## src/rtl/seqdet_frame_ctrl.sv

```systemverilog
// Round-robin frame sequencer in front of a serial, overlapping pattern detector.
// Two requesters share one detector. Each granted word is shifted through MSB-first and its matches are counted.
module seqdet_frame_ctrl #(
  parameter int               DATA_W    = 16,
  parameter int               PAT_W     = 4,
  parameter int               CNT_W     = 5,
  parameter logic [PAT_W-1:0] RESET_PAT = PAT_W'(4'b1010)
) (
  input  logic              clk,
  input  logic              rst,
  input  logic              cfg_we,
  input  logic [PAT_W-1:0]  cfg_pat,
  input  logic              req0,
  input  logic              req1,
  input  logic [DATA_W-1:0] data0,
  input  logic [DATA_W-1:0] data1,
  output logic              gnt0,
  output logic              gnt1,
  output logic              busy,
  output logic              x_out,
  output logic              y,
  output logic              done,
  output logic              done_id,
  output logic [CNT_W-1:0]  match_cnt,
  output logic [1:0]        state_dbg
);

  localparam int NB_W = $clog2(DATA_W + 1);

  typedef enum logic [1:0] {
    S_IDLE  = 2'd0,
    S_SHIFT = 2'd1,
    S_DONE  = 2'd2
  } state_t;

  state_t             state, state_nxt;
  logic [PAT_W-1:0]   pat;
  logic [DATA_W-1:0]  shreg;
  logic [PAT_W-2:0]   hist;
  logic [NB_W-1:0]    nbits;
  logic               rr_last;   // requester served most recently
  logic               start, sel1, last_bit, hit, x_bit;
  logic [PAT_W-1:0]   window;

  assign x_bit     = shreg[DATA_W-1];
  assign window    = {hist, x_bit};
  assign x_out     = (state == S_SHIFT) && x_bit;
  assign busy      = (state != S_IDLE);
  assign state_dbg = state;

  // Handshake: a requester holds req high until it sees its one-cycle gnt.
  // It must drop req during that gnt cycle. If req is still high when the block returns to IDLE, a new frame starts.
  always_comb begin
    state_nxt = state;
    start     = 1'b0;
    sel1      = 1'b0;
    last_bit  = 1'b0;
    hit       = 1'b0;
    case (state)
      S_IDLE: begin
        if (req0 || req1) begin
          start     = 1'b1;
          // On a tie, grant the requester that was not served last.
          sel1      = req1 && (!req0 || !rr_last);
          state_nxt = S_SHIFT;
        end
      end
      S_SHIFT: begin
        hit      = (window == pat) && (nbits >= NB_W'(PAT_W - 1));
        last_bit = (nbits == NB_W'(DATA_W - 1));
        if (last_bit) state_nxt = S_DONE;
      end
      S_DONE:  state_nxt = S_IDLE;
      default: state_nxt = S_IDLE;
    endcase
  end

  always_ff @(posedge clk or negedge rst) begin
    if (!rst) state <= S_IDLE;
    else      state <= state_nxt;
  end

  always_ff @(posedge clk or negedge rst) begin
    if (!rst) begin
      pat       <= RESET_PAT;
      shreg     <= '0;
      hist      <= '0;
      nbits     <= '0;
      rr_last   <= 1'b1;
      gnt0      <= 1'b0;
      gnt1      <= 1'b0;
      y         <= 1'b0;
      done      <= 1'b0;
      done_id   <= 1'b0;
      match_cnt <= '0;
    end else begin
      gnt0 <= start && !sel1;
      gnt1 <= start && sel1;
      y    <= hit;
      done <= last_bit;
      // A pattern written on the grant edge is already in place for the first bit.
      if (state == S_IDLE && cfg_we) pat <= cfg_pat;
      if (start) begin
        shreg     <= sel1 ? data1 : data0;
        hist      <= '0;
        nbits     <= '0;
        match_cnt <= '0;
        done_id   <= sel1;
        rr_last   <= sel1;
      end else if (state == S_SHIFT) begin
        shreg <= {shreg[DATA_W-2:0], 1'b0};
        hist  <= window[PAT_W-2:0];
        nbits <= nbits + NB_W'(1);
        if (hit) match_cnt <= match_cnt + CNT_W'(1);
      end
    end
  end

endmodule

```

## config.mk

```make
export PLATFORM = ihp-sg13g2
export DESIGN_NAME = seqdet_frame_ctrl
export DESIGN_NICKNAME = d
export VERILOG_FILES = /design/src/rtl/seqdet_frame_ctrl.sv
export SDC_FILE = /design/constraint.sdc
export NUM_CORES = 1
export LEC_CHECK = 0
export BUFFER_PORTS_ARGS = -buffer_cell sg13g2_buf_2
export CORE_ASPECT_RATIO = 0.5
export CORE_MARGIN = 18
export CORE_UTILIZATION = 49
export CTS_BUF_LIST = sg13g2_buf_16
export CTS_CLUSTER_SIZE = 6
export DETAILED_ROUTE_END_ITERATION = 7
export GPL_ROUTABILITY_DRIVEN = 0
export PLACE_DENSITY_LB_ADDON = 0.1
export SYNTH_ARGS = -nofsm -noshare
export SYNTH_HDL_FRONTEND = slang
export SYNTH_SLANG_ARGS = --single-unit
```

## constraint.sdc

```tcl
create_clock -name clk -period 1.15 [get_ports clk]
set_clock_uncertainty 0.2 [all_clocks]
set_input_delay 0.115 -clock clk [delete_from_list [all_inputs] [get_ports clk]]
set_output_delay 0.115 -clock clk [all_outputs]
set_load 0.02 [all_outputs]
```

* After elaboration in Yosys (flattened, before gate mapping)
Index checks and enable logic that the tools add are counted.
** Cells by class
- Multiplexer cells :: 19
- $lt $le $gt $ge :: 1
- Reduce and logical (&&, ||, !) cells :: 17
- Add/subtract/negate cells :: 2
- Equal/unequal tests :: 5
** Operator list (count)
- 16-bit 2-to-1 mux :: 3
- 5-bit 2-to-1 mux :: 5
- 5-bit by 1-bit adder with 5-bit output (second input constant) :: 2
- 1-bit logical AND :: 6
- 1-bit 2-to-1 mux :: 6
- 3-bit 2-to-1 mux :: 2
- 2-bit nonzero test :: 3
- 5-bit by 4-bit equality test with 1-bit output (second input constant) :: 1
- 5-bit by 2-bit >= comparator with 1-bit output (second input constant) :: 1
- 4-bit equality test :: 1
- 2-bit 2-to-1 mux :: 2
- 2-bit case mux with 2 select lines :: 1
- 2-bit AND reduction :: 2
- 1-bit zero test :: 3
- 2-bit by 1-bit equality test with 1-bit output (second input constant) :: 1
- 2-bit zero test :: 1
- 1-bit logical OR :: 2
- 2-bit by 1-bit != test with 1-bit output (second input constant) :: 1
- 2-bit != test (second input constant) :: 1
** Word-level totals
- Register bits :: 41
- Bits of input ports :: 41

* Longest topological paths before layout
Gate-level depths: netlist (run 1).
- Word-level depth :: 7
- Mapped depth :: 6
- Mapped depth without buffers :: 5

* Worst setup path after synthesis (run 1)
Ideal clock, no wire load.
- Path kind :: reg2reg
- Start point :: reg state[0], in the netlist state_dbg[0]
- End point :: reg shreg[15]
- Data arrival time :: 0.964 ns
- Cell stages (with the launch flop) :: 6
- Library setup time :: 0.122 ns
- Data required time :: 0.828 ns
- Path slack :: -0.136 ns
- Buffers on the path :: 1
- Cells stage by stage :: dfrbpq_1 nor2_2 inv_1 nor2_2 buf_1 mux2_1
** On the way
- Longest elaborated chain between the ends :: 4
** RTL lines
- from (decl) :: line 36 : state_t state, state_nxt;
- from (signal assigned) :: line 80 : else state <= state_nxt;
- 2-bit zero test :: line 59 : case (state)
- 1-bit 2-to-1 mux :: line 59
- 16-bit 2-to-1 mux :: line 104 : shreg <= sel1 ? data1 : data0;
- 16-bit 2-to-1 mux :: line 103 : if (start) begin
- to (signal assigned) :: line 104
- to (signal assigned) :: line 111 : shreg <= {shreg[DATA_W-2:0], 1'b0};
- to (decl) :: line 38 : logic [DATA_W-1:0] shreg;
Parallel ways exist; a longest one is shown, timed or not.
A chain may end at the register's enable or synchronous reset.

* Final worst setup path (run 1)
- Start point :: reg hist[2]
- End point :: reg match_cnt[3]
** On the way
- Longest elaborated chain between the ends :: 5
** RTL lines
- from (decl) :: line 39 : logic [PAT_W-2:0] hist;
- from (signal assigned) :: line 112 : hist <= window[PAT_W-2:0];
- 4-bit equality test :: line 69 : hit = (window == pat) && (nbits >= NB_W'(PAT_W - 1));
- 1-bit logical AND :: line 69
- 1-bit 2-to-1 mux :: line 59
- 2-bit nonzero test (no source line)
- 2-bit AND reduction (no source line)
- to (signal assigned) :: line 114 : if (hit) match_cnt <= match_cnt + CNT_W'(1);
- to (decl) :: line 24 : output logic [CNT_W-1:0] match_cnt,
No other way between the ends.

==> results of run 1 <==
[worst min-delay path, delay by kind of cell]
kind | cells | cell delay [ps]
compound gates | 1 | 50
simple gates | 1 | 40
buf+inv | 2 | 140
[metrics by stage]
stage	power [uW]	worst slack, ps	cell area (um^2)
after floorplan	4080	-49.9	3920
after global placement	4750	-48.2	4780
after detailed placement	4820	-59.8	4780
after CTS	6650	-26.1	5440
after global routing	7380	-95.8	5770
final	7080	-53.8	5770
[sequential cells by signal (all words and copies together) (netlist names)]
| register | count |
|---|---|
| gnt1 | 1 |
| pat | 4 |
| match_cnt | 5 |
| done_id | 1 |
| nbits | 5 |
| rr_last | 1 |
| y | 1 |
| hist | 3 |
| shreg | 16 |
| gnt0 | 1 |
| state_dbg | 2 |
| done | 1 |
[final cells by class]
cell class	count	area share
flip-flops and latches	41	0.350
repair buffers	117	0.247
inverters	8	0.00786
clock inverters	7	0.00660
clock buffers	9	0.0708
multi-input cells	140	0.318
[layer usage]
metal / GRT usage / part of all wire / up-vias
Metal5: 0 / 0 / -
Metal4: 0 / 0.011 / 0
Metal3: 0.107 / 0.39 / 25
Metal2: 0.192 / 0.59 / 850
Metal1: - / - / 964
[cell families after synthesis]
family,Yosys count
compound gates,20
flops,41
xor+xnor,4
simple gates,63
buf+inv,16
mux,53
[path summary, 6_finish.rpt]
check                         from      endpoint  slack (ps)  depth (start not counted)
min reg2reg                done_id       done_id         100                          2
max in group asynchronous      rst      nbits[0]          80                          3
max                        hist[2]  match_cnt[3]         -50                          5
min                         cfg_we        pat[3]          30                          4
max reg2reg                hist[2]  match_cnt[3]         -50                          5
min in group asynchronous      rst      shreg[1]         350                          2
[where the power goes]
group | switching [uW] | total, uW | internal [uW]
Sequential | 190 | 2850 | 2660
Combinational | 1030 | 2600 | 1560
Clock | 483 | 1640 | 1150
[layout by cell type (no fill, tap or decap), types with 2 or more instances in the layout]
master	n
nor4_2	2
mux2_1	53
a21o_1	4
dfrbpq_2	6
o21ai_1	12
nor3_1	3
nor2_2	3
buf_16	15
nand3_1	3
and2_1	18
nand4_1	4
a21oi_1	2
nor2_1	9
buf_2	64
inv_1	14
nor2b_1	2
nand2_2	2
dlygate4sd3_1	5
buf_8	11
nand2_1	9
dfrbpq_1	35
buf_1	30
xnor2_1	3
[repair_timing]
item / CTS / global route
setup buffers: 6 / 6
hold endpoints to repair: 6 / 0
hold buffers: 5 / 0
gates resized for setup: 10 / 32
setup endpoints to repair: 23 / 30
pin swaps: 1 / 16
==> flow_summary.json, run 1 <==
{
  "placedCellCount": 290,
  "finalHoldViolCount": 0,
  "wl_mm": 8.48,
  "maxCapViolCount": 0,
  "rsz0062_at_grt": "yes",
  "postRouteAntennaNets": 0,
  "grt_remaining_overflow": 0,
  "syn2layout_area_growth_pct": 47.8,
  "io_pins": 55,
  "cts_root_buffer": "buf_16",
  "yosys.area.top_type_share": 0.515,
  "numPortBuffers": 54,
  "violations": "negative setup slack",
  "synth_mux_area_frac": 0.246,
  "route.metal4.wl_um": 91,
  "multi_input_area_um2": 1830,
  "clk_path_buf_depth": 2,
  "wire_per_inst_um": 26.3,
  "cts_sinks": 41,
  "setup_ws_ps": -53.8,
  "nWellTaps": 0,
  "tns_ps": -111,
  "outcome": "finished with violations",
  "vias_per_cell": 5.71,
  "die_w_um": 162,
  "drv_fanout": 0,
  "synth_flop_cell": "dfrbpq_1",
  "synth_common_cells": "mux2_1, dfrbpq_1, and2_1, o21ai_1",
  "drive_gt1_frac": 0.342,
  "power.density_nw_per_um2": 1230,
  "syn-num-nets": 238,
  "cts_tree": "done",
  "drc": 0,
  "crit_family": "simple AND/OR/NAND/NOR gates",
  "peakVddDrop_uv": 11200,
  "grt_antenna_before_repair": 0,
  "syn_area_per_cell_um2": 19.8,
  "criticalPathCategory": "reg -> reg",
  "drtPass1Iterations": 4,
  "yosysTopAreaCell": "dfrbpq_1",
  "finalNetCount": 358,
  "crit_path_cell_trace": "xnor2_1 -> buf_2 -> nor4_2 -> nand3_1 -> a21oi_2",
  "fmax_mhz": 831,
  "ys_warn_count": 1,
  "grt_max_degree": 9,
  "cp-start-kind": "flip-flop",
  "numCtsBuffers": 9,
  "period_share": 1.05,
  "die_area_um2": 16100,
  "clock_latency_ps": 170,
  "crit_path_end_kind": "flip-flop",
  "synth_comb_area_leader": "multiplexers",
  "fillers": 277,
  "grt_pass1_wl_mm": 12.5,
  "core_area_um2": 7610,
  "die_h_um": 99.1,
  "seqCellArea_um2": 2020,
  "synth_compound_area_frac": 0.0516,
  "cp_slowest_stage_delay_ps": 190,
  "wl_metal2_mm": 5.04,
  "metal3_length_mm": 3.34,
  "fin_crit_ps": 1200,
  "worst-path-max-fanout": 2,
  "synth-simple-area-share": 0.145,
  "start_util": 0.513,
  "grt.total_usage": 0.0716,
  "synth_xor_area_frac": 0.0149,
  "row_count": 16,
  "final_core_util": 0.759,
  "n_antenna_cell": 0,
  "synth_cell_types": 26,
  "grt_pass1_vias": 1877,
  "crit_slowest_cell": "dfrbpq_1",
  "tightest_slew_ps": 242,
  "yosysMostFrequentCell": "mux2_1",
  "routed-via-count": 1839,
  "drv_slew": 0,
  "syn_inst": 197,
  "instances_no_fill": 322,
  "syn_area_um2": 3900,
  "p_leak_uw": 0.179,
  "h-tree-depth": 3,
  "dp_hpwl_mm": 5.90,
  "crit_required_ps": 990,
  "ys_ff_latch": 41,
  "critPathArrivalTime_ps": 1040,
  "holdWs_ps": 31.0,
  "worst-path-buf-inv": 1,
  "clkTransAtPathRegs_ps": 20,
  "max_slew_margin": 0.903,
  "min_path_type": "in -> reg",
  "synth_area_leaders": "dfrbpq_1, mux2_1, and2_1, o21ai_1, nand2_1",
  "synth-seq-area-share": 0.515,
  "setup_viol": 6,
  "drt-initial-drc-count": 101
}
Note: power is estimated with default switching activity, not from simulation.
==> inputs of run 2 (changes only) <==
--- a/config.mk
+++ b/config.mk
@@ -6,7 +6,6 @@
 export NUM_CORES = 1
 export LEC_CHECK = 0
 export BUFFER_PORTS_ARGS = -buffer_cell sg13g2_buf_2
-export CORE_ASPECT_RATIO = 0.5
 export CORE_MARGIN = 18
 export CORE_UTILIZATION = 49
 export CTS_BUF_LIST = sg13g2_buf_16
@@ -14,6 +13,7 @@
 export DETAILED_ROUTE_END_ITERATION = 7
 export GPL_ROUTABILITY_DRIVEN = 0
 export PLACE_DENSITY_LB_ADDON = 0.1
+export SKIP_CTS_REPAIR_TIMING = 1
 export SYNTH_ARGS = -nofsm -noshare
 export SYNTH_HDL_FRONTEND = slang
 export SYNTH_SLANG_ARGS = --single-unit
==> flow_summary.json, run 2 (synthesis gave the netlist of run 1 again) <==
{
  "outcome": "finished with violations",
  "violations": "negative setup slack",
  "tns_ps": -27.2,
  "max_slew_margin": 0.912,
  "drc": 0,
  "cp-start-kind": "flip-flop",
  "grt_antenna_before_repair": 0,
  "seqCellArea_um2": 2020,
  "finalNetCount": 354,
  "multi_input_area_um2": 1820,
  "cts_sinks": 41,
  "maxCapViolCount": 0,
  "routed-via-count": 1704,
  "io_pins": 55,
  "drtPass1Iterations": 3,
  "numPortBuffers": 54,
  "clk_path_buf_depth": 2,
  "die_area_um2": 15700,
  "metal3_length_mm": 3.07,
  "h-tree-depth": 3,
  "top_regs": "shreg: 16 flops, match_cnt: 5 flops, nbits: 5 flops",
  "core_area_um2": 7720,
  "die_w_um": 125,
  "cts_tree": "done",
  "drv_slew": 0,
  "setup_viol": 3,
  "die_h_um": 125,
  "crit_path_end_kind": "flip-flop",
  "nWellTaps": 0,
  "drive_gt1_frac": 0.321,
  "criticalPathCategory": "reg -> reg",
  "p_sw_frac": 0.233,
  "n_antenna_cell": 0,
  "row_count": 23,
  "fmax_mhz": 860,
  "wl_mm": 7.09,
  "peakVddDrop_uv": 12500,
  "mostFrequentLayoutCells": "buf_2, mux2_1, dfrbpq_1",
  "worst-path-max-fanout": 6,
  "rsz0062_at_grt": "yes",
  "seq_power_share": 0.432,
  "drt-initial-drc-count": 63,
  "mostFrequentLayoutCell": "buf_2",
  "tightest_slew_ps": 221,
  "clock_latency_ps": 160,
  "dp_hpwl_mm": 5.51,
  "final_core_util": 0.708,
  "largest_reg_flops": 16,
  "cts_root_buffer": "buf_16",
  "power.density_nw_per_um2": 1210,
  "grt_max_degree": 9,
  "vias_per_cell": 5.36,
  "fin_crit_ps": 1160,
  "route.metal4.wl_um": 10,
  "start_util": 0.506,
  "grt_remaining_overflow": 0,
  "min_path_type": "in -> reg",
  "drv_fanout": 0,
  "grt_pass1_vias": 1715,
  "switchingPower_uw": 1540,
  "pwr-share-comb": 0.322,
  "clkTransAtPathRegs_ps": 20,
  "wire_per_inst_um": 22.3,
  "grt.total_usage": 0.0629,
  "p_clk_frac": 0.246,
  "numCtsBuffers": 9,
  "regMostFlops": "shreg",
  "setup_ws_ps": -12.3,
  "intPower_uw": 5050,
  "grt_pass1_wl_mm": 10.8,
  "p_leak_uw": 0.188,
  "fillers": 354,
  "crit_required_ps": 990,
  "finalHoldViolCount": 0,
  "period_share": 1.01,
  "postRouteAntennaNets": 0,
  "wl_metal2_mm": 4.01,
  "syn2layout_area_growth_pct": 40.1,
  "critPathArrivalTime_ps": 1010
}
==> run 2: cell count changes in the layout (fill, tap and decap cells not counted) <==
cell      before  now
buf_1         30   31
buf_16        15    9
buf_2         64   66
buf_4          1    3
buf_8         11    8
dfrbpq_1      35   36
dfrbpq_2       6    5
nor2_1         9   10
nor2_2         3    2
nor3_1         3    4
nor3_2         1    0
==> run 2: critical path, stage by stage (launching register included) <==
cell,delay (ps)
dfrbpq_2,190
or2_1,110
a221oi_1,150
buf_2,140
nand4_1,110
mux2_1,160
==> run 2: worst paths after layout <==
path	start	to	slack, ps	depth (start not counted)
max in group asynchronous	rst	shreg[15]	90	4
worst min-delay path	data0[6]	shreg[6]	30	3
worst max register to register	hist[1]	match_cnt[2]	-10	5
worst min register to register	done_id	done_id	100	2
worst max-delay path	hist[1]	match_cnt[2]	-10	5
min in group asynchronous	rst	pat[2]	360	2
==> run 2: metrics by stage <==
step | cell area [um^2] | instances | worst slack, ps | total power [uW] | hold slack (ps)
2_1_floorplan | 3920 | 197 | -49.9 | 4080 | -3.63
3_3_place_gp | 4710 | 284 | 5.57 | 4710 | 56.5
3_5_place_dp | 4710 | 284 | -9.09 | 4750 | 57.3
4_1_cts | 5160 | 300 | -30.4 | 6390 | -119
5_1_grt | 5470 | 318 | -86.8 | 6920 | 25.5
6_report | 5470 | 318 | -12.3 | 6590 | 31.0
==> run 2: power by group through the flow <==
stage / Clock (uW) / Combinational (uW) / Sequential (uW)
final: 1620 / 2120 / 2850
after global routing: 1700 / 2330 / 2890
after CTS: 1640 / 1900 / 2850
after detailed placement: 0 / 1900 / 2860
after global placement: 0 / 1850 / 2860
after floorplan: 0 / 1200 / 2880
==> run 2: metal layers <==
layer   vias to the layer above  part of all wire  GRT usage
Metal5                        -                 0          0
Metal3                        4              0.43      0.102
Metal4                        0            0.0014          0
Metal2                      743              0.57      0.156
Metal1                      957                 -          -
==> run 2: final cells by class <==
class / count / share of cell area
clock inverters: 7 / 0.00697
flip-flops and latches: 41 / 0.369
repair buffers: 113 / 0.208
inverters: 8 / 0.00829
multi-input cells: 140 / 0.333
clock buffers: 9 / 0.0747
==> inputs of run 3 (changes only) <==
--- a/config.mk
+++ b/config.mk
@@ -7,8 +7,8 @@
 export LEC_CHECK = 0
 export BUFFER_PORTS_ARGS = -buffer_cell sg13g2_buf_2
 export CORE_MARGIN = 18
-export CORE_UTILIZATION = 49
-export CTS_BUF_LIST = sg13g2_buf_16
+export CORE_UTILIZATION = 40
+export CTS_BUF_LIST = sg13g2_buf_8
 export CTS_CLUSTER_SIZE = 6
 export DETAILED_ROUTE_END_ITERATION = 7
 export GPL_ROUTABILITY_DRIVEN = 0
==> flow_summary.json, run 3 (synthesis gave the netlist of run 1 again) <==
{
  "outcome": "finished with violations",
  "violations": "negative setup slack",
  "criticalPathCategory": "reg -> out",
  "use_metal3": 0.0935,
  "largest_reg_flops": 16,
  "die_w_um": 135,
  "crit_path_end_kind": "output port",
  "p_leak_uw": 0.282,
  "tns_ps": -46.1,
  "n_antenna_cell": 0,
  "cp-start-kind": "flip-flop",
  "rsz0062_at_grt": "yes",
  "cts_sinks": 41,
  "drc": 0,
  "crit_required_ps": 830,
  "grt_remaining_overflow": 0,
  "postRouteAntennaNets": 0,
  "nWellTaps": 0,
  "drtPass1Iterations": 4,
  "regMostFlops": "shreg",
  "min_path_type": "in -> reg",
  "numPortBuffers": 54,
  "top_regs": "shreg: 16 flops, match_cnt: 5 flops, nbits: 5 flops",
  "numCtsBuffers": 9,
  "instances_no_fill": 321,
  "io_pins": 55,
  "placedCellCount": 286,
  "period_share": 1.03,
  "clock_latency_ps": 170,
  "syn2layout_area_growth_pct": 39.4,
  "finalNetCount": 357,
  "grt.total_usage": 0.0565,
  "maxCapViolCount": 0,
  "setup_viol": 4,
  "cts_tree": "done",
  "cts_root_buffer": "buf_8",
  "grtUsagemetal4": 0,
  "wire_per_inst_um": 23.2,
  "clkTransAtPathRegs_ps": 30,
  "row_count": 25,
  "grt_pass1_vias": 1813,
  "setup_ws_ps": -29.8,
  "grt_pass1_wl_mm": 11.3,
  "clk_path_buf_depth": 2,
  "power.density_nw_per_um2": 1130,
  "max_slew_margin": 0.910,
  "drv_slew": 0,
  "drv_fanout": 0,
  "finalHoldViolCount": 0,
  "h-tree-depth": 3,
  "drive_gt1_frac": 0.327,
  "mostFrequentLayoutCells": "buf_2, mux2_1, dfrbpq_1",
  "vias_per_cell": 5.36,
  "critPathArrivalTime_ps": 860,
  "fin_crit_ps": 1180,
  "mostFrequentLayoutCell": "buf_2",
  "die_area_um2": 18200,
  "holdWs_ps": 21.5,
  "wl_mm": 7.46,
  "dp_hpwl_mm": 5.68,
  "start_util": 0.420,
  "fillers": 501,
  "peakVddDrop_uv": 8300,
  "use_metal2": 0.138,
  "fmax_mhz": 848,
  "core_area_um2": 9300,
  "worst-path-max-fanout": 5,
  "tightest_slew_ps": 225,
  "die_h_um": 135,
  "grt_max_degree": 9,
  "routed-via-count": 1721,
  "grt_antenna_before_repair": 0,
  "grt_busiest_layer": "Metal2",
  "drt-initial-drc-count": 95
}
==> run 3: report_power, final <==
| group | total [uW] | switching, uW | internal (uW) |
|---|---|---|---|
| registers | 2830 | 189 | 2650 |
| logic | 2320 | 923 | 1390 |
| clock network | 978 | 385 | 593 |
==> run 3: layer usage <==
layer | routed length, um | up-vias
Metal5 | 0 | -
Metal4 | 60 | 0
Metal3 | 3220 | 10
Metal2 | 4170 | 745
Metal1 | - | 966
==> run 3: path summary, 6_finish.rpt <==
| path | start | to | slack [ps] | cells after the start |
|---|---|---|---|---|
| worst max-delay path | state_dbg[0] | x_out | -30 | 5 |
| worst min-delay path | data0[5] | shreg[5] | 20 | 3 |
| worst max register to register | state_dbg[0] | shreg[9] | -10 | 7 |
| worst min register to register | pat[1] | pat[1] | 100 | 2 |
| max in group asynchronous | rst | match_cnt[4] | 110 | 3 |
| min in group asynchronous | rst | pat[2] | 340 | 2 |
==> run 3: critical path, stage by stage (launching register included) <==
cell and delay [ps]:
dfrbpq_2 200, nor2b_2 120, buf_2 100, buf_8 70, and2_2 120, buf_8 80
==> run 3: through the flow <==
stage	util	instance area (um^2)	setup slack, ps	power (uW)
3_5_place_dp	0.516	4800	-29.9	4790
4_1_cts	0.543	5050	-172	5800
2_1_floorplan	-	3920	-49.9	4080
3_3_place_gp	0.516	4800	-2.89	4780
5_1_grt	0.585	5440	-81.5	6460
6_report	0.585	5440	-29.8	6130
==> run 3: layout make-up <==
cell class,count,area [um^2],area share
clock buffers,9,212,0.0390
inverters,8,45.4,0.00834
repair buffers,116,1310,0.240
multi-input cells,140,1820,0.335
clock inverters,7,38.1,0.00700
flip-flops and latches,41,2010,0.370
